===== src/rtl/serial_rx_pkg.sv =====
`default_nettype none
// ============================================================================
// serial_rx_pkg : shared types and constants for the 8N1 serial receiver
// Revision 1.0
// ============================================================================
package serial_rx_pkg;

    localparam int c_data_w     = 8;
    localparam int c_sync_depth = 2;

    typedef enum logic [1:0] {
        IDLE  = 2'd0,
        START = 2'd1,
        DATA  = 2'd2,
        STOP  = 2'd3
    } rx_state_t;

endpackage : serial_rx_pkg
`default_nettype wire


===== src/rtl/serial_rx_sync.sv =====
`default_nettype none
// ============================================================================
// serial_rx_sync : multi-flop synchronizer for the asynchronous RX line
// Revision 1.0
// ============================================================================
module serial_rx_sync
    import serial_rx_pkg::*;
#(
    parameter int DEPTH = c_sync_depth
) (
    input  logic i_clk,
    input  logic i_rst_n,
    input  logic i_d,
    output logic o_q
);

    logic [DEPTH-1:0] r_sync;

    // Resets to the idle-high line level so reset release never fakes a start bit
    always_ff @(posedge i_clk or negedge i_rst_n) begin
        if (!i_rst_n) begin
            r_sync <= '1;
        end else begin
            r_sync <= {r_sync[DEPTH-2:0], i_d};
        end
    end

    assign o_q = r_sync[DEPTH-1];

endmodule : serial_rx_sync
`default_nettype wire


===== src/rtl/serial_rx.sv =====
`default_nettype none
// ============================================================================
// serial_rx : 8N1 UART receiver, centre-sampled, one-cycle o_wr per byte
// Option: SERIAL_RX_STOP_CHECK_EN discards frames whose stop bit samples 0
// Revision 1.0
// ============================================================================
module serial_rx
    import serial_rx_pkg::*;
#(
    parameter int CLK_FREQ  = 48_000_000,
    parameter int BAUD_RATE = 115_200
) (
    input  logic                i_clk,
    input  logic                i_rst_n,
    input  logic                i_rx,
    output logic                o_wr,
    output logic [c_data_w-1:0] o_data
);

    localparam int BAUD_CLKS = CLK_FREQ / BAUD_RATE;
    localparam int HALF_CLKS = BAUD_CLKS / 2;
    localparam int CNT_W     = (BAUD_CLKS < 2) ? 1 : $clog2(BAUD_CLKS);

    localparam logic [CNT_W-1:0] c_half_load = CNT_W'(HALF_CLKS - 1);
    localparam logic [CNT_W-1:0] c_baud_load = CNT_W'(BAUD_CLKS - 1);
    localparam logic [2:0]       c_last_bit  = 3'(c_data_w - 1);

    if (BAUD_CLKS < 2) begin : g_baud_check
        $error("serial_rx: CLK_FREQ / BAUD_RATE must be at least 2");
    end

    logic                w_rx_s;
    logic                w_stop_ok;

    rx_state_t           r_state;
    logic [CNT_W-1:0]    r_cnt;
    logic [2:0]          r_idx;
    logic [c_data_w-1:0] r_shift;
    logic [c_data_w-1:0] r_data;
    logic                r_wr;

    rx_state_t           w_state_nxt;
    logic [CNT_W-1:0]    w_cnt_nxt;
    logic [2:0]          w_idx_nxt;
    logic [c_data_w-1:0] w_shift_nxt;
    logic [c_data_w-1:0] w_data_nxt;
    logic                w_wr_nxt;

    serial_rx_sync #(
        .DEPTH (c_sync_depth)
    ) u_sync (
        .i_clk   (i_clk),
        .i_rst_n (i_rst_n),
        .i_d     (i_rx),
        .o_q     (w_rx_s)
    );

`ifdef SERIAL_RX_STOP_CHECK_EN
    assign w_stop_ok = w_rx_s;
`else
    assign w_stop_ok = 1'b1;
`endif

    always_ff @(posedge i_clk or negedge i_rst_n) begin
        if (!i_rst_n) begin
            r_state <= IDLE;
            r_cnt   <= '0;
            r_idx   <= '0;
            r_shift <= '0;
            r_data  <= '0;
            r_wr    <= 1'b0;
        end else begin
            r_state <= w_state_nxt;
            r_cnt   <= w_cnt_nxt;
            r_idx   <= w_idx_nxt;
            r_shift <= w_shift_nxt;
            r_data  <= w_data_nxt;
            r_wr    <= w_wr_nxt;
        end
    end

    always_comb begin
        w_state_nxt = r_state;
        w_cnt_nxt   = r_cnt;
        w_idx_nxt   = r_idx;
        w_shift_nxt = r_shift;
        w_data_nxt  = r_data;
        w_wr_nxt    = 1'b0;

        case (r_state)
            IDLE: begin
                if (!w_rx_s) begin
                    w_state_nxt = START;
                    w_cnt_nxt   = c_half_load;
                end
            end

            START: begin
                if (r_cnt == '0) begin
                    // A start bit that is no longer low at its centre was a glitch
                    if (!w_rx_s) begin
                        w_state_nxt = DATA;
                        w_cnt_nxt   = c_baud_load;
                        w_idx_nxt   = '0;
                    end else begin
                        w_state_nxt = IDLE;
                    end
                end else begin
                    w_cnt_nxt = r_cnt - 1'b1;
                end
            end

            DATA: begin
                if (r_cnt == '0) begin
                    w_shift_nxt = {w_rx_s, r_shift[c_data_w-1:1]};
                    w_cnt_nxt   = c_baud_load;
                    if (r_idx == c_last_bit) begin
                        w_state_nxt = STOP;
                    end else begin
                        w_idx_nxt = r_idx + 3'd1;
                    end
                end else begin
                    w_cnt_nxt = r_cnt - 1'b1;
                end
            end

            STOP: begin
                // Leave at mid-stop so a start bit right after the stop bit is caught
                if (r_cnt == '0) begin
                    if (w_stop_ok) begin
                        w_data_nxt = r_shift;
                        w_wr_nxt   = 1'b1;
                    end
                    w_state_nxt = IDLE;
                end else begin
                    w_cnt_nxt = r_cnt - 1'b1;
                end
            end

            default: begin
                w_state_nxt = IDLE;
            end
        endcase
    end

    assign o_wr   = r_wr;
    assign o_data = r_data;

endmodule : serial_rx
`default_nettype wire


===== config.mk =====
export PLATFORM = asap7
export DESIGN_NAME = serial_rx
export DESIGN_NICKNAME = d
export VERILOG_FILES = /design/src/rtl/serial_rx_pkg.sv /design/src/rtl/serial_rx_sync.sv /design/src/rtl/serial_rx.sv
export SDC_FILE = /design/constraint.sdc
export NUM_CORES = 1
export LEC_CHECK = 0
export ABC_AREA = 0
export CAP_MARGIN = 15
export CORE_MARGIN = 1
export CORE_UTILIZATION = 47
export CORNER = TC
export DETAILED_ROUTE_END_ITERATION = 7
export DONT_BUFFER_PORTS = 1
export GPL_TIMING_DRIVEN = 1
export MAX_ROUTING_LAYER = M5
export PLACE_DENSITY_LB_ADDON = 0.05
export SYNTH_ARGS = -nofsm -noshare
export SYNTH_HDL_FRONTEND = slang
export SYNTH_SLANG_ARGS = --single-unit

===== constraint.sdc =====
# times in ps, capacitances in fF
create_clock -name i_clk -period 380 [get_ports i_clk]
set_clock_uncertainty 20 [all_clocks]
set_input_delay 38 -clock i_clk [delete_from_list [all_inputs] [get_ports i_clk]]
set_output_delay 38 -clock i_clk [all_outputs]
set_load 10 [all_outputs]

===== asap7_excerpts/config.mk =====
# Some lines of asap7/config.mk
# The design's config.mk overrides what is set with ?=.
export DONT_USE_CELLS          = *x1p*_ASAP7* *xp*_ASAP7*
export DONT_USE_CELLS          += SDF* ICG*
export MIN_ROUTING_LAYER       ?= M2
export MIN_CLK_ROUTING_LAYER   ?= M4
export MAX_ROUTING_LAYER       ?= M7

===== asap7_excerpts/tech.lef =====
# Some lines of asap7/lef/asap7_tech_1x_201209.lef
LAYER M2
  TYPE ROUTING ;
  DIRECTION HORIZONTAL ;
  WIDTH 0.018 ;
  PITCH 0.045 0.036 ;
END M2
LAYER M3
  TYPE ROUTING ;
  DIRECTION VERTICAL ;
  PITCH 0.036 ;
  WIDTH 0.018 ;
END M3
LAYER M4
  TYPE ROUTING ;
  DIRECTION HORIZONTAL ;
  PITCH 0.048 ;
  WIDTH 0.024 ;
END M4
LAYER M5
  TYPE ROUTING ;
  DIRECTION VERTICAL ;
  PITCH 0.048 ;
  WIDTH 0.024 ;
END M5
LAYER M6
  TYPE ROUTING ;
  DIRECTION HORIZONTAL ;
  PITCH 0.064 ;
  WIDTH 0.032 ;
END M6
LAYER M7
  TYPE ROUTING ;
  DIRECTION VERTICAL ;
  PITCH 0.064 ;
  WIDTH 0.032 ;
  TYPE ROUTING ;
  DIRECTION VERTICAL ;
END M7
# Some lines of asap7/lef/asap7sc7p5t_28_R_1x_220121a.lef
SITE asap7sc7p5t
  CLASS CORE ;
  SIZE 0.054 BY 0.270 ;
END asap7sc7p5t

===== asap7_excerpts/setRC.tcl =====
# Some lines of asap7/setRC.tcl
# kohm/um and fF/um, for estimates until the routed wires are extracted.
set_layer_rc -layer M2 -resistance 4.62311E-02 -capacitance 1.84542E-01
set_layer_rc -layer M3 -resistance 3.63251E-02 -capacitance 1.53955E-01
set_layer_rc -layer M4 -resistance 2.03083E-02 -capacitance 1.89434E-01
set_layer_rc -layer M5 -resistance 1.93005E-02 -capacitance 1.71593E-01
set_layer_rc -layer M6 -resistance 1.18619E-02 -capacitance 1.76146E-01
set_layer_rc -layer M7 -resistance 1.25311E-02 -capacitance 1.47030E-01
set_wire_rc -signal -resistance 3.23151E-02 -capacitance 1.73323E-01
set_wire_rc -clock -resistance 5.13971E-02 -capacitance 1.44549E-01

===== asap7_excerpts/cells.lib =====
/* Parts of the Liberty data used for synthesis and timing (excerpt, values as in the source). It
   holds, for a selection of cell families, the type with the most instances after synthesis of run
   1. It also covers part of the worst setup path after synthesis of run 1. Delay tables are given
   for some arcs of that path. Units and nominal conditions, the same in each file, are given once.
   Other cells, attributes and tables are omitted. */
/* asap7/lib/NLDM/asap7sc7p5t_INVBUF_RVT_TT_nldm_220122.lib.gz */
library (asap7sc7p5t_INVBUF_RVT_TT_nldm_211120) {
  delay_model : table_lookup;
  capacitive_load_unit (1,ff);
  leakage_power_unit : "1pW";
  time_unit : "1ps";
  voltage_unit : "1V";
  nom_temperature : 25;
  nom_voltage : 0.7;
  operating_conditions (PVT_0P7V_25C) {
    process : 1;
    temperature : 25;
    voltage : 0.7;
  }
  lu_table_template (delay_template_7x7_x1) {
    variable_1 : input_net_transition;
    variable_2 : total_output_net_capacitance;
  }
  cell (BUFx6f_ASAP7_75t_R) {
    area : 0.1458;
    pin (Y) {
      direction : output;
      function : "A";
      timing () {
        related_pin : "A";
        timing_sense : positive_unate;
        timing_type : combinational;
        cell_rise (delay_template_7x7_x1) {
          index_1 ("5, 10, 20, 40, 80, 160, 320");
          index_2 ("2.88, 5.76, 11.52, 23.04, 46.08, 92.16, 184.32");
          values ( \
            "14.6889, 17.1104, 21.3629, 29.3102, 44.8283, 75.684, 137.297", \
            "16.4199, 18.8364, 23.095, 31.0416, 46.5694, 77.4367, 139.047", \
            "19.7255, 22.1322, 26.3731, 34.3126, 49.7557, 80.5637, 142.182", \
            "24.7103, 27.1907, 31.4782, 39.4574, 54.9336, 85.8037, 147.427", \
            "31.5073, 34.1041, 38.4662, 46.4557, 61.9693, 92.7839, 154.335", \
            "40.4254, 43.3018, 47.886, 55.9021, 71.342, 102.21, 164.215", \
            "51.7087, 55.0676, 60.1395, 68.4044, 83.7605, 114.497, 176.085" \
          );
        }
      }
    }
    pin (A) {
      direction : input;
      capacitance : 1.20287;
      rise_capacitance : 1.20169;
      fall_capacitance : 1.20287;
    }
  }
  cell (INVx1_ASAP7_75t_R) {
    area : 0.04374;
    leakage_power () {
      value : 51.1588;
    }
    pin (Y) {
      direction : output;
      function : "!A";
    }
    pin (A) {
      direction : input;
      capacitance : 0.619928;
      rise_capacitance : 0.619928;
      fall_capacitance : 0.619647;
    }
  }
}
/* asap7/lib/NLDM/asap7sc7p5t_OA_RVT_TT_nldm_211120.lib.gz */
library (asap7sc7p5t_OA_RVT_TT_nldm_211120) {
  lu_table_template (delay_template_7x7_x1) {
    variable_1 : input_net_transition;
    variable_2 : total_output_net_capacitance;
  }
  cell (OA21x2_ASAP7_75t_R) {
    area : 0.10206;
    leakage_power () {
      value : 177.822;
    }
    pin (Y) {
      direction : output;
      function : "(A1 * B) + (A2 * B)";
      timing () {
        related_pin : "A2";
        timing_sense : positive_unate;
        timing_type : combinational;
        cell_rise (delay_template_7x7_x1) {
          index_1 ("5, 10, 20, 40, 80, 160, 320");
          index_2 ("1.44, 2.88, 5.76, 11.52, 23.04, 46.08, 92.16");
          values ( \
            "20.4887, 24.1613, 30.5242, 42.2934, 65.2524, 110.895, 202.052", \
            "21.9589, 25.6327, 31.9927, 43.7654, 66.7226, 112.372, 203.535", \
            "25.0815, 28.7889, 35.1427, 46.9353, 69.8954, 115.543, 206.698", \
            "30.4579, 34.2161, 40.6171, 52.3912, 75.3931, 120.895, 212.078", \
            "37.5219, 41.3087, 47.7612, 59.6693, 82.7728, 128.479, 219.645", \
            "46.9983, 50.9958, 57.5729, 69.4294, 92.5003, 138.457, 229.699", \
            "59.203, 63.6629, 70.8794, 82.654, 105.725, 151.373, 243.092" \
          );
        }
      }
    }
    pin (A1) {
      direction : input;
      capacitance : 0.554684;
      rise_capacitance : 0.547145;
      fall_capacitance : 0.554684;
    }
    pin (A2) {
      direction : input;
      capacitance : 0.584891;
      rise_capacitance : 0.583924;
      fall_capacitance : 0.584891;
    }
    pin (B) {
      direction : input;
      capacitance : 0.572654;
      rise_capacitance : 0.572654;
      fall_capacitance : 0.565111;
    }
  }
}
/* asap7/lib/NLDM/asap7sc7p5t_SEQ_RVT_TT_nldm_220123.lib */
library (asap7sc7p5t_SEQ_RVT_TT_nldm_220123) {
  cell (DFFASRHQNx1_ASAP7_75t_R) {
    area : 0.37908;
    leakage_power () {
      value : 288.555;
    }
    pin (QN) {
      direction : output;
      function : "IQN";
    }
    pin (CLK) {
      direction : input;
      capacitance : 0.462899;
      rise_capacitance : 0.462899;
      fall_capacitance : 0.461096;
    }
    pin (D) {
      direction : input;
      capacitance : 0.561679;
      rise_capacitance : 0.561679;
      fall_capacitance : 0.558755;
    }
    pin (RESETN) {
      direction : input;
      capacitance : 0.73979;
      rise_capacitance : 0.73979;
      fall_capacitance : 0.737324;
    }
    pin (SETN) {
      direction : input;
      capacitance : 1.07945;
      rise_capacitance : 1.07724;
      fall_capacitance : 1.07945;
    }
    ff (IQN,IQNN) {
      clear : "!SETN";
      clocked_on : "CLK";
      next_state : "!D";
      preset : "!RESETN";
    }
  }
}
/* asap7/lib/NLDM/asap7sc7p5t_SIMPLE_RVT_TT_nldm_211120.lib.gz */
library (asap7sc7p5t_SIMPLE_RVT_TT_nldm_211120) {
  lu_table_template (delay_template_7x7_x1) {
    variable_1 : input_net_transition;
    variable_2 : total_output_net_capacitance;
  }
  cell (AND2x2_ASAP7_75t_R) {
    area : 0.08748;
    leakage_power () {
      value : 149.786;
    }
    pin (Y) {
      direction : output;
      function : "(A * B)";
    }
    pin (A) {
      direction : input;
      capacitance : 0.483326;
      rise_capacitance : 0.483326;
      fall_capacitance : 0.470103;
    }
    pin (B) {
      direction : input;
      capacitance : 0.526322;
      rise_capacitance : 0.526025;
      fall_capacitance : 0.526322;
    }
  }
  cell (AND5x2_ASAP7_75t_R) {
    area : 0.2916;
    pin (Y) {
      direction : output;
      function : "(A * B * C * D * E)";
      timing () {
        related_pin : "E";
        timing_sense : positive_unate;
        timing_type : combinational;
        cell_rise (delay_template_7x7_x1) {
          index_1 ("5, 10, 20, 40, 80, 160, 320");
          index_2 ("5.76, 11.52, 23.04, 46.08, 92.16, 184.32, 368.64");
          values ( \
            "49.6507, 62.7399, 86.5214, 132.417, 223.635, 405.928, 770.311", \
            "50.8171, 63.9418, 87.6989, 133.59, 224.82, 407.121, 771.498", \
            "52.7088, 65.8344, 89.598, 135.497, 226.704, 409.009, 773.393", \
            "55.7327, 68.8504, 92.6101, 138.512, 229.746, 412.02, 776.404", \
            "60.1443, 73.3997, 97.2791, 143.204, 234.438, 416.721, 781.101", \
            "66.0025, 79.4502, 103.484, 149.594, 240.946, 423.158, 787.526", \
            "72.7798, 86.6897, 111.044, 157.17, 248.643, 431.323, 795.487" \
          );
        }
      }
    }
    pin (A) {
      direction : input;
      capacitance : 0.997415;
      rise_capacitance : 0.99156;
      fall_capacitance : 0.997415;
    }
    pin (B) {
      direction : input;
      capacitance : 0.948971;
      rise_capacitance : 0.948971;
      fall_capacitance : 0.914831;
    }
    pin (C) {
      direction : input;
      capacitance : 0.977818;
      rise_capacitance : 0.977818;
      fall_capacitance : 0.94302;
    }
    pin (D) {
      direction : input;
      capacitance : 0.947618;
      rise_capacitance : 0.947618;
      fall_capacitance : 0.90668;
    }
    pin (E) {
      direction : input;
      capacitance : 0.934934;
      rise_capacitance : 0.934934;
      fall_capacitance : 0.895598;
    }
  }
}

### The excerpt's cells in the synthesized netlist of run 1

Cells by type:

| cell type | number | area (um^2) |
|---|---|---|
| DFFASRHQNx1 | 33 | 12.510 |
| INVx1 | 15 | 0.656 |
| OA21x2 | 13 | 1.327 |
| AND2x2 | 12 | 1.050 |
| BUFx6f | 2 | 0.292 |
| AND5x2 | 1 | 0.292 |
| types not in the excerpt (20) | 79 | 8.209 |
| all cells | 155 | 24.334 |

### Worst setup path after synthesis of run 1, arc by arc

Ideal clock, no wire load.

| start of the path | value |
|---|---|
| path type | reg-to-reg |
| launch clock arrival | 0.0 ps |

Arc by arc:

| cell type | arc | edges | input slew (ps) | fanout | load capacitance (fF) | cell delay (ps) |
|---|---|---|---|---|---|---|
| DFFASRHQNx1 | CLK -> QN | rise -> rise | 0.0 | 1 | 1.20 | 53.0 |
| BUFx6f | A -> Y | rise -> rise | 23.9 | 8 | 6.07 | 23.4 |
| AND5x2 | E -> Y | rise -> rise | 13.5 | 7 | 4.14 | 47.8 |
| AND4x2 | D -> Y | rise -> rise | 28.6 | 4 | 2.95 | 44.5 |
| AND4x1 | D -> Y | rise -> rise | 24.1 | 1 | 1.20 | 35.4 |
| BUFx6f | A -> Y | rise -> rise | 19.2 | 8 | 9.26 | 24.4 |
| BUFx12f | A -> Y | rise -> rise | 17.9 | 10 | 6.22 | 19.7 |
| OA21x2 | A2 -> Y | rise -> rise | 9.9 | 1 | 0.56 | 19.7 |

| end of the path | value |
|---|---|
| arrival | 267.9 ps |
| required time | 340.0 ps |
| slack | 72.0 ps |

==> results of run 1 <==
-- cells by family after synthesis --
logic type	count (synthesis)	synth area share, %
other cells	1	0.180
flops	33	51.4
compound gates	39	16.7
simple gates	54	21.2
buf+inv	21	5.87
xor+xnor	7	4.61
-- cells in the mapped netlist --
library cell and count:
AND2x2 12, AND3x1 5, AND4x1 4, AND4x2 2, AND5x1 1, AND5x2 1
AO21x1 10, AO32x1 1, AOI21x1 11, BUFx12f 1, BUFx2 3, BUFx6f 2
DFFASRHQNx1 33, INVx1 15, NAND2x1 10, NAND3x1 1, NOR2x1 10, OA211x2 2
OA21x2 13, OAI21x1 2, OR2x2 3, OR3x1 4, OR4x1 1, TIEHIx1 1
XNOR2x2 4, XOR2x2 3
-- report_power, final --
group	total, mW	internal, mW	leakage [nW]	switching, mW
clock	0.0563	0.0247	0.648	0.0316
combinational	0.00631	0.00116	15.4	0.00514
sequential	0.0638	0.0635	5.18	0.000336
total	0.126	0.0894	21.3	0.0370
-- metrics by stage --
step,setup slack (ps),instance area (µm²),utilization (%),cells
global placement,74.3,26.7,53.4,236
floorplan,72.0,25.7,-,187
CTS,63.9,27.8,55.5,249
finish,63.2,27.8,55.5,249
global route,53.3,27.8,55.5,249
detailed placement,68.9,26.7,53.4,236
-- flip-flops by register name (all words and copies together), names as in the netlist --
register	count
o_data	8
o_wr	1
r_cnt	9
r_idx	3
r_shift	8
r_state	2
u_sync.r_sync	2
-- area by class of cell --
class                           instances  area (µm²)  share of cell area (%)
Clock buffer                            7       0.612                    2.20
Sequential cell                        33        12.5                    45.0
Multi-Input combinational cell        100        10.4                    37.3
Inverter                               15       0.656                    2.36
Tap cell                               52        1.52                    5.46
Timing Repair Buffer                    9       0.700                    2.52
Tie cell                               33        1.44                    5.19
-- layer usage --
layer,vias to the layer above,share of wire [%]
M2,823,37
M1,565,-
M7,-,0
M5,0,2.2
M6,0,0
M3,65,54
M4,9,7.3
-- worst max-delay path, cell delays in order, from the launching register on --
cell         delay [ps]
DFFASRHQNx1          81
AND5x2               50
AND4x2               45
AND4x1               33
BUFx3                36
OA21x2               31
-- path summary, 6_finish.rpt --
kind	to	slack, ps	depth (start not counted)
worst min register to register	u_sync.r_sync[1]$_DFF_PN1_	30	1
worst max register to register	o_data[0]$_DFFE_PN0P_	63	5
worst min-delay path	o_data[1]$_DFFE_PN0P_	5	2
worst max-delay path	o_data[0]$_DFFE_PN0P_	63	5
max in group asynchronous	u_sync.r_sync[1]$_DFF_PN1_	266	2
min in group i_clk	u_sync.r_sync[0]$_DFF_PN1_	17	4
==> results.md, run 1 <==
- IO Port Bufs: 0
- P_leak: 21.3 nW
- RSZ-0062 raised after global routing: false
- Initial DRC count: 28
- H-tree depth: 2
- Synth warnings: 1
- Hold Vio Cnt, Final: 0
- Final Max Tran Viols: 0
- Part of the cycle the worst path needs: 83.4%
- Antenna-violating nets left: 0
- Max VDD drop: 0.878 mV
- Antenna Diode Count: 0
- Power Density: 4550 nW/µm²
- Kind of critical path: register to register
- Placer Congestion: 0.504
- Vias in the first global route: 1388
- CORE AREA: 50.0 µm²
- GRT Util Overall: 7.54%
- Total Routed Length: 370 µm
- CTS tree: done
- Initial Utilization: 48.6%
- Worst Path Max Fanout: 17
- Avg Vias per Cell: 5.87
- DIE AREA: 84.5 µm²
- Setup crit start kind: register
- #FFs+latches synth: 33
- Clock Latency Late Sink: 50 ps
- DR WL M4: 27 µm
- Power after layout: 0.126 mW
- Worst min path class: input pin to async pin
- M2 Usage GRT: 11.6%
- Run status: finished, final reports clean
- Root Driver: BUFx2
- Yosys top cell area share: 51.4%
- DIE HEIGHT: 9.20 µm
- Setup crit start: r_cnt[1]$_DFFE_PN0P_
- DRC Markers: 0
- Cell variety after synth: 26
- Vias: 1462
- CTS Hold Bufs: 6
- Final Net Count: 200
- Synth area leaders: DFFASRHQNx1 (51%), OA21x2 (5.5%), AOI21x1 (5.3%)
- First-pass GRT wire length: 631 µm
- Mapped Cells: 155
- # resized after CTS: 0
- First-pass detailed-route iteration total: 3
- M4 usage: 2.23%
- Fmax: 3160 MHz
- Setup TNS: 0 ps
- Num CTS Buffers: 5
- M3 Track Usage GR: 12.5%
- Max-capacitance violation count: 0
- Post-Syn Area: 24.3 µm²
- CTS Sinks: 33
- Commonest cells after routing, fill and taps aside: DFFASRHQNx1 (33), TIEHIx1 (33), INVx1 (15), OA21x2 (13)
- Final HPWL DP: 270 µm
- # IOs: 12
- Synth area leader: DFFASRHQNx1
- Share of layout cells above drive strength 1: 28.4%
- Worst-path clk slew: 29 ps
- Pin count of the biggest net entering global routing: 34
- Clock Path Buffers: 2
- Worst hold margin: 4.83 ps
- CP endpoint kind: register
- Reg-to-reg critical path startpoint: r_cnt[1]$_DFFE_PN0P_
- Critical Path RT: 394 ps
- Avg Cell Area, Syn: 0.157 µm²
- Worst path arrival time: 331 ps
- Slew HR: 54.6%
- Chip Width: 9.20 µm
- GR peak layer: M3
- Seq/Total Area, Yosys: 51.4%
- Postcts setup bufs: 0
- Final setup fails: 0
- # rows: 26
- Syn-to-layout area delta: 14.2%
- Slew @ Worst Pin: 145 ps
- Post-layout min period: 317 ps
- Gr ovfl total: 0
- Fill count: 280
- Wl on M2: 136 µm
- DR WL/cell: 1.49 µm
- M3 routed WL: 198 µm
Power figures use the tool's default switching activity.
==> inputs of run 2 (changes only) <==
- ABC_AREA: 0 -> 1
- clock period: 380 -> 310 ps (I/O delays scaled with it)
==> run 2 against run 1 <==
  * Hold slack lost 1.5 ps
  * Final area grew 13%
  * Worst setup slack worse by 55 ps
  * Combinational power rose by 31%
  * Fmax increased by 5.1%
  * Global-route usage grew 0.24 points
  * Area after synthesis rose by 10%
  * Utilization up 1.9 points
  * Via count grew 9.8%
  * Critical endpoint is now r_shift[5]$_DFFE_PN0P_
  * Largest cell class unchanged
==> results.md, run 2 <==
- Antenna-violating nets left: 0 (unchanged)
- Seq/Total Area, Yosys: 46.7% (-4.7 points)
- Num CTS Buffers: 5 (unchanged)
- Share of layout cells above drive strength 1: 19.5% (-8.9 points)
- Hold Vio Cnt, Final: 0 (unchanged)
- IO Port Bufs: 0 (unchanged)
- Synth area leaders: DFFASRHQNx1 (47%), NOR2x1 (7.8%), NAND2x1 (7.5%)
- Worst path arrival time: 327 ps (-4 ps)
- R2R Setup Slk: 8 ps (-55 ps)
- Synth warnings: 1 (unchanged)
- Clock Latency Late Sink: 52 ps (+2 ps)
- Postcts setup bufs: 0 (unchanged)
- Post-Syn Area: 26.8 µm² (+10%)
- GRT Util Overall: 7.78% (+0.24 points)
- Final Instance Area: 31.4 µm² (+13%)
- Initial DRC count: 33 (+18%)
- Run status: finished, final reports clean
- CORE AREA: 54.7 µm² (+9.4%)
- Slew @ Worst Pin: 106 ps (-38.9 ps)
- Yosys top cell area share: 46.7% (-4.7 points)
- Chip Width: 9.55 µm (+3.9%)
- CTS Sinks: 33 (unchanged)
- CP endpoint kind: register
- Post-layout min period: 302 ps (-15.3 ps)
- Avg Cell Area, Syn: 0.143 µm² (-8.7%)
- Vias in the first global route: 1583 (+14%)
- Setup crit start kind: register
- Clock Path Buffers: 2 (unchanged)
- Max-capacitance violation count: 0 (unchanged)
- DR WL/cell: 1.31 µm (-12%)
- Gr ovfl total: 0 (unchanged)
- Critical Path RT: 335 ps (-59 ps)
- #FFs+latches synth: 33 (unchanged)
- Final setup fails: 0 (unchanged)
- Post-DP Area: 30.1 µm² (+13%)
- Post-synth top cells: DFFASRHQNx1 (33), INVx1 (28), NOR2x1 (24)
- DR WL M4: 26 µm (-3.7%)
- Kind of critical path: register to register
- Synth Flop Type: DFFASRHQNx1
- Final Net Count: 243 (+22%)
- Initial Utilization: 49.0% (+0.34 points)
- First-pass detailed-route iteration total: 2 (-1)
- Pin count of the biggest net entering global routing: 25 (-26%)
- M3 routed WL: 205 µm (+3.5%)
- Cell variety after synth: 21 (-19%)
- Antenna Diode Count: 0 (unchanged)
- Dominant cell by count in the synthesized netlist: DFFASRHQNx1
- Largest register FFs: 9 (unchanged)
- Max VDD drop: 1.66 mV (+89%)
- Power after layout: 0.159 mW (+26%)
- Root Driver: BUFx2
- Placer Congestion: 0.586 (+16%)
- R2r endpoint: r_shift[5]$_DFFE_PN0P_
- DRC Markers: 0 (unchanged)
- Synth area leader: DFFASRHQNx1
- CTS tree: done
- Worst min path class: input pin to async pin
- Largest Register: r_cnt
- Reg-to-reg critical path startpoint: r_cnt[1]$_DFFE_PN0P_
- Final Max Tran Viols: 0 (unchanged)
- Wl on M2: 148 µm (+8.8%)
- Mapped Cells: 187 (+21%)
- Worst-path clk slew: 30 ps (about the same)
- Worst Path Max Fanout: 10 (-7)
- First-pass GRT wire length: 675 µm (+7.0%)
- Slew HR: 66.8% (+12 points)
- Final HPWL DP: 294 µm (+8.6%)
- Share of flip-flops with an asynchronous set or reset: 100% (unchanged)
- Power Density: 5070 nW/µm² (+11%)
- P_leak: 24.0 nW (+13%)
- Syn-to-layout area delta: 17.3%
- DIE AREA: 91.2 µm² (+7.9%)
- # IOs: 12 (unchanged)
- DIE HEIGHT: 9.55 µm (+3.9%)
- Commonest cells after routing, fill and taps aside: DFFASRHQNx1 (33), TIEHIx1 (33), INVx1 (28), NOR2x1 (24), NAND2x1 (23)
- Vias: 1605 (+9.8%)
- H-tree depth: 2 (unchanged)
- Setup TNS: 0 ps (unchanged)
- Total Routed Length: 387 µm (+4.6%)
- # rows: 27 (+3.8%)
- Part of the cycle the worst path needs: 97.3% (+14 points)
- RSZ-0062 raised after global routing: true
- Fmax: 3320 MHz (+5.1%)
- Worst Reg2Reg Path Length in Cells: 7 (+2)
- Avg Vias per Cell: 5.44 (-7.3%)
- Util after Layout: 57.4% (+1.9 points)
## run 2: worst max-delay path: stages (launching register included)
cell and delay (ps):
DFFASRHQNx1 79, NAND2x2 29, NOR2x2 22, NAND2x2 20, NOR2x2 25, NAND2x1 53, BUFx3 36, AOI21x1 10
## run 2: area by class of cell
| type | instances | area [µm²] |
|---|---|---|
| clock inverters | 1 | 0.0729 |
| well taps | 54 | 1.57 |
| fillers | 293 | 23.3 |
| multi-input cells | 119 | 12.3 |
| clock buffers | 7 | 0.612 |
| tie cells | 33 | 1.44 |
| inverters | 30 | 1.37 |
| flip-flops and latches | 33 | 12.5 |
| repair buffers | 18 | 1.50 |
## run 2: stage by stage
stage / setup slack, ps / hold slack (ps) / instances
after floorplan: 3.25 / -15.7 / 219
after global placement: 17.6 / -10.5 / 278
after detailed placement: 12.2 / -10.7 / 278
after CTS: 6.79 / 2.49 / 295
after global routing: -2.79 / 3.36 / 295
final: 8.45 / 3.32 / 295
## run 2: what timing repair did
| item | in CTS | in global routing |
|---|---|---|
| hold endpoints to repair | 34 | 0 |
| hold buffers | 9 | 0 |
| endpoints found under the setup margin | 0 | 5 |
| resized for setup | 0 | 0 |
## run 2: worst max-delay path by stage
stage                                 from  slack (ps)                     end
global placement      r_cnt[1]$_DFFE_PN0P_          18  r_shift[0]$_DFFE_PN0P_
finish                r_cnt[1]$_DFFE_PN0P_           8  r_shift[5]$_DFFE_PN0P_
global route          r_cnt[1]$_DFFE_PN0P_          -3  r_shift[5]$_DFFE_PN0P_
floorplan           r_state[0]$_DFFE_PN0P_           3    r_cnt[2]$_DFFE_PN0P_
CTS                   r_cnt[1]$_DFFE_PN0P_           7  r_shift[3]$_DFFE_PN0P_
detailed placement    r_cnt[1]$_DFFE_PN0P_          12  r_shift[3]$_DFFE_PN0P_
## run 2: logic make-up after synthesis
logic type / share of synthesized area, %
buffers and inverters: 7.07
other: 0.163
AND/OR/NAND/NOR: 24.6
AO/OA/AOI/OAI: 17.8
flip-flops: 46.7
XOR/XNOR: 3.59
## run 2: metal layers
metal | track usage, % | up-vias | part of all wire (%)
M6 | - | 0 | 0
M4 | 1.98 | 9 | 6.7
M2 | 12.8 | 884 | 38
M1 | - | 655 | -
M7 | - | - | 0
M5 | 1.73 | 0 | 1.6
M3 | 12.5 | 57 | 53
## run 2: power by group
group	switching (mW)	internal, mW
Sequential	0.000360	0.0777
Combinational	0.00649	0.00174
Clock	0.0413	0.0316
==> inputs of run 3 (changes only) <==
- CORE_ASPECT_RATIO: default -> 1.25
- CTS_CLUSTER_SIZE: default -> 25
==> run 3 against run 2 <==
  * Clock power rose by 0.5%
  * Die area rose by 0.21%
  * First-iteration DRC count fell by 67%
  * Critical path depth did not move
  * Combinational power rose by 5.7%
  * Non-clock buffer count rose by 9
  * Count of clock-buffer cells in the layout did not move
  * Worst setup slack improved by 0.71 ps
==> results.md, run 3 (same netlist as run 2, synthesis figures left out) <==
- H-tree depth: 2 (unchanged)
- Worst hold margin: 8.41 ps (+5.09 ps)
- DRC Markers: 0 (unchanged)
- First-pass detailed-route iteration total: 3 (+1)
- Initial DRC count: 11 (-67%)
- DIE AREA: 91.4 µm² (+0.21%)
- Largest Register: r_cnt
- Final Net Count: 252 (+3.7%)
- First-pass GRT wire length: 718 µm (+6.4%)
- Avg Vias per Cell: 5.34 (-1.9%)
- Worst Reg2Reg Path Length in Cells: 7 (unchanged)
- Setup TNS: 0 ps (unchanged)
- Vias: 1655 (+3.1%)
- Clock share of power: 45.8% (about the same)
- Run status: finished, final reports clean
- Vias in the first global route: 1599 (+1.0%)
- Final Instance Area: 32.4 µm² (+3.2%)
- CORE AREA: 54.2 µm² (-0.88%)
- Root Driver: BUFx2
- Final setup fails: 0 (unchanged)
- Clock Path Buffers: 2 (unchanged)
- Fmax: 3320 MHz (+0.24%)
- Worst min path class: input pin to register
- Slack of the critical path: 9.17 ps (+0.713 ps)
- Min-Delay Path Depth: 4
- Util after Layout: 59.8% (+2.3 points)
- Syn-to-layout area delta: 21.0%
- Kind of critical path: register to register
- Worst path arrival time: 317 ps (-9 ps)
- DIE HEIGHT: 10.4 µm (+9.3%)
- Slew @ Worst Pin: 112 ps (+5.54 ps)
- Final Max Tran Viols: 0 (unchanged)
- Fill count: 284 (-3.1%)
- Gr ovfl total: 0 (unchanged)
- Setup crit start: r_cnt[1]$_DFFE_PN0P_
- CP endpoint kind: register
- DR WL/cell: 1.34 µm (+2.0%)
- Part of the cycle the worst path needs: 97.0% (-0.23 points)
- Power after layout: 0.160 mW (+0.55%)
- Slew HR: 65.0% (-1.7 points)
- Switching Power: 0.0487 mW (+1.1%)
- GRT Util Overall: 8.02% (+0.24 points)
- IO Port Bufs: 0 (unchanged)
- Worst Path Max Fanout: 12 (+2)
- Power Density: 4940 nW/µm² (-2.5%)
- Setup crit start kind: register
- RSZ-0062 raised after global routing: false
- CTS tree: done
- Critical Path RT: 326 ps (-9 ps)
- Max-capacitance violation count: 0 (unchanged)
- Fin cells: 310 (+5.1%)
- Reg-to-reg critical path startpoint: r_cnt[1]$_DFFE_PN0P_
- Initial Utilization: 49.4% (+0.43 points)
- Post-layout min period: 301 ps (-0.713 ps)
- Commonest cells after routing, fill and taps aside: DFFASRHQNx1 (33), TIEHIx1 (33), INVx1 (28), NOR2x1 (24), NAND2x1 (23)
- R2r endpoint: r_shift[0]$_DFFE_PN0P_
- Placer Congestion: 0.545 (-7.0%)
- Sw Share: 30.4% (+0.18 points)
- Share of layout cells above drive strength 1: 22.4% (+2.9 points)
- Post-DP Area: 29.9 µm² (-0.48%)
- Flop pwr share: 48.8% (-0.2 points)
- Max VDD drop: 1.11 mV (-33%)
- Int Pwr: 0.111 mW (+0.29%)
- Total Routed Length: 415 µm (+7.2%)
- R2R Setup Slk: 9 ps (about the same)
- Crit path to: r_shift[0]$_DFFE_PN0P_
- Chip Width: 8.75 µm (-8.3%)
- Hold_sp: i_rx
- Final HPWL DP: 306 µm (+4.3%)
- Antenna Diode Count: 0 (unchanged)
- # rows: 30 (+11%)
- Hold Vio Cnt, Final: 0 (unchanged)
- Pin count of the biggest net entering global routing: 27 (+8.0%)
- Largest register FFs: 9 (unchanged)
- CTS Sinks: 33 (unchanged)
- # IOs: 12 (unchanged)
- Antenna-violating nets left: 0 (unchanged)
- Logic pwr share: 5.4% (+0.2 points)
- P_leak: 25.7 nW (+7.4%)
- Clock Latency Late Sink: 51 ps (about the same)
- Num CTS Buffers: 5 (unchanged)
- Worst-path clk slew: 31 ps (about the same)
- Place WS: 6.84 ps (-5.37 ps)
- Cell count after placement: 281 (+1.1%)
[run 3: layer usage]
metal / wire length (µm) / global-route usage [%]
M7: 0 / -
M6: 0 / -
M5: 8 / 1.81
M4: 18 / 1.70
M3: 233 / 13.4
M2: 154 / 12.9
[run 3: timing repair]
item,CTS,global route
endpoints found under the hold margin,34,0
setup buffers,0,10
hold buffers,11,0
endpoints found under the setup margin,0,15
resized for setup,0,0
[run 3: worst min-delay path by stage]
stage / to / slack [ps]
floorplan: u_sync.r_sync[0]$_DFF_PN1_ / -16
global placement: u_sync.r_sync[1]$_DFF_PN1_ / -10
detailed placement: o_data[0]$_DFFE_PN0P_ / -10
CTS: u_sync.r_sync[0]$_DFF_PN1_ / 6
global route: u_sync.r_sync[0]$_DFF_PN1_ / 4
finish: u_sync.r_sync[0]$_DFF_PN1_ / 8
[run 3: power groups by stage]
stage | clock (mW) | sequential [mW] | combinational (mW)
after floorplan | 0 | 0.0808 | 0.00376
after global placement | 0 | 0.0809 | 0.00381
after detailed placement | 0 | 0.0809 | 0.00382
after CTS | 0.0752 | 0.0781 | 0.00865
after global routing | 0.0799 | 0.0780 | 0.00949
final | 0.0733 | 0.0781 | 0.00872
[run 3: worst max-delay path, stage by stage (launching register included)]
cell and delay [ps]:
DFFASRHQNx1 78, NAND2x2 28, NOR2x2 28, NAND2x2 24
NOR2x2 25, NAND2x1 18, BUFx3 33, OA21x2 28
[run 3: final cells by class]
type	instances	area, µm²	area share (%)
Timing Repair Buffer	27	2.32	7.15
Inverter	30	1.37	4.23
Clock inverter	1	0.0729	0.225
Clock buffer	7	0.612	1.89
Tie cell	33	1.44	4.45
Tap cell	60	1.75	5.40
Multi-Input combinational cell	119	12.3	38.1
Sequential cell	33	12.5	38.6
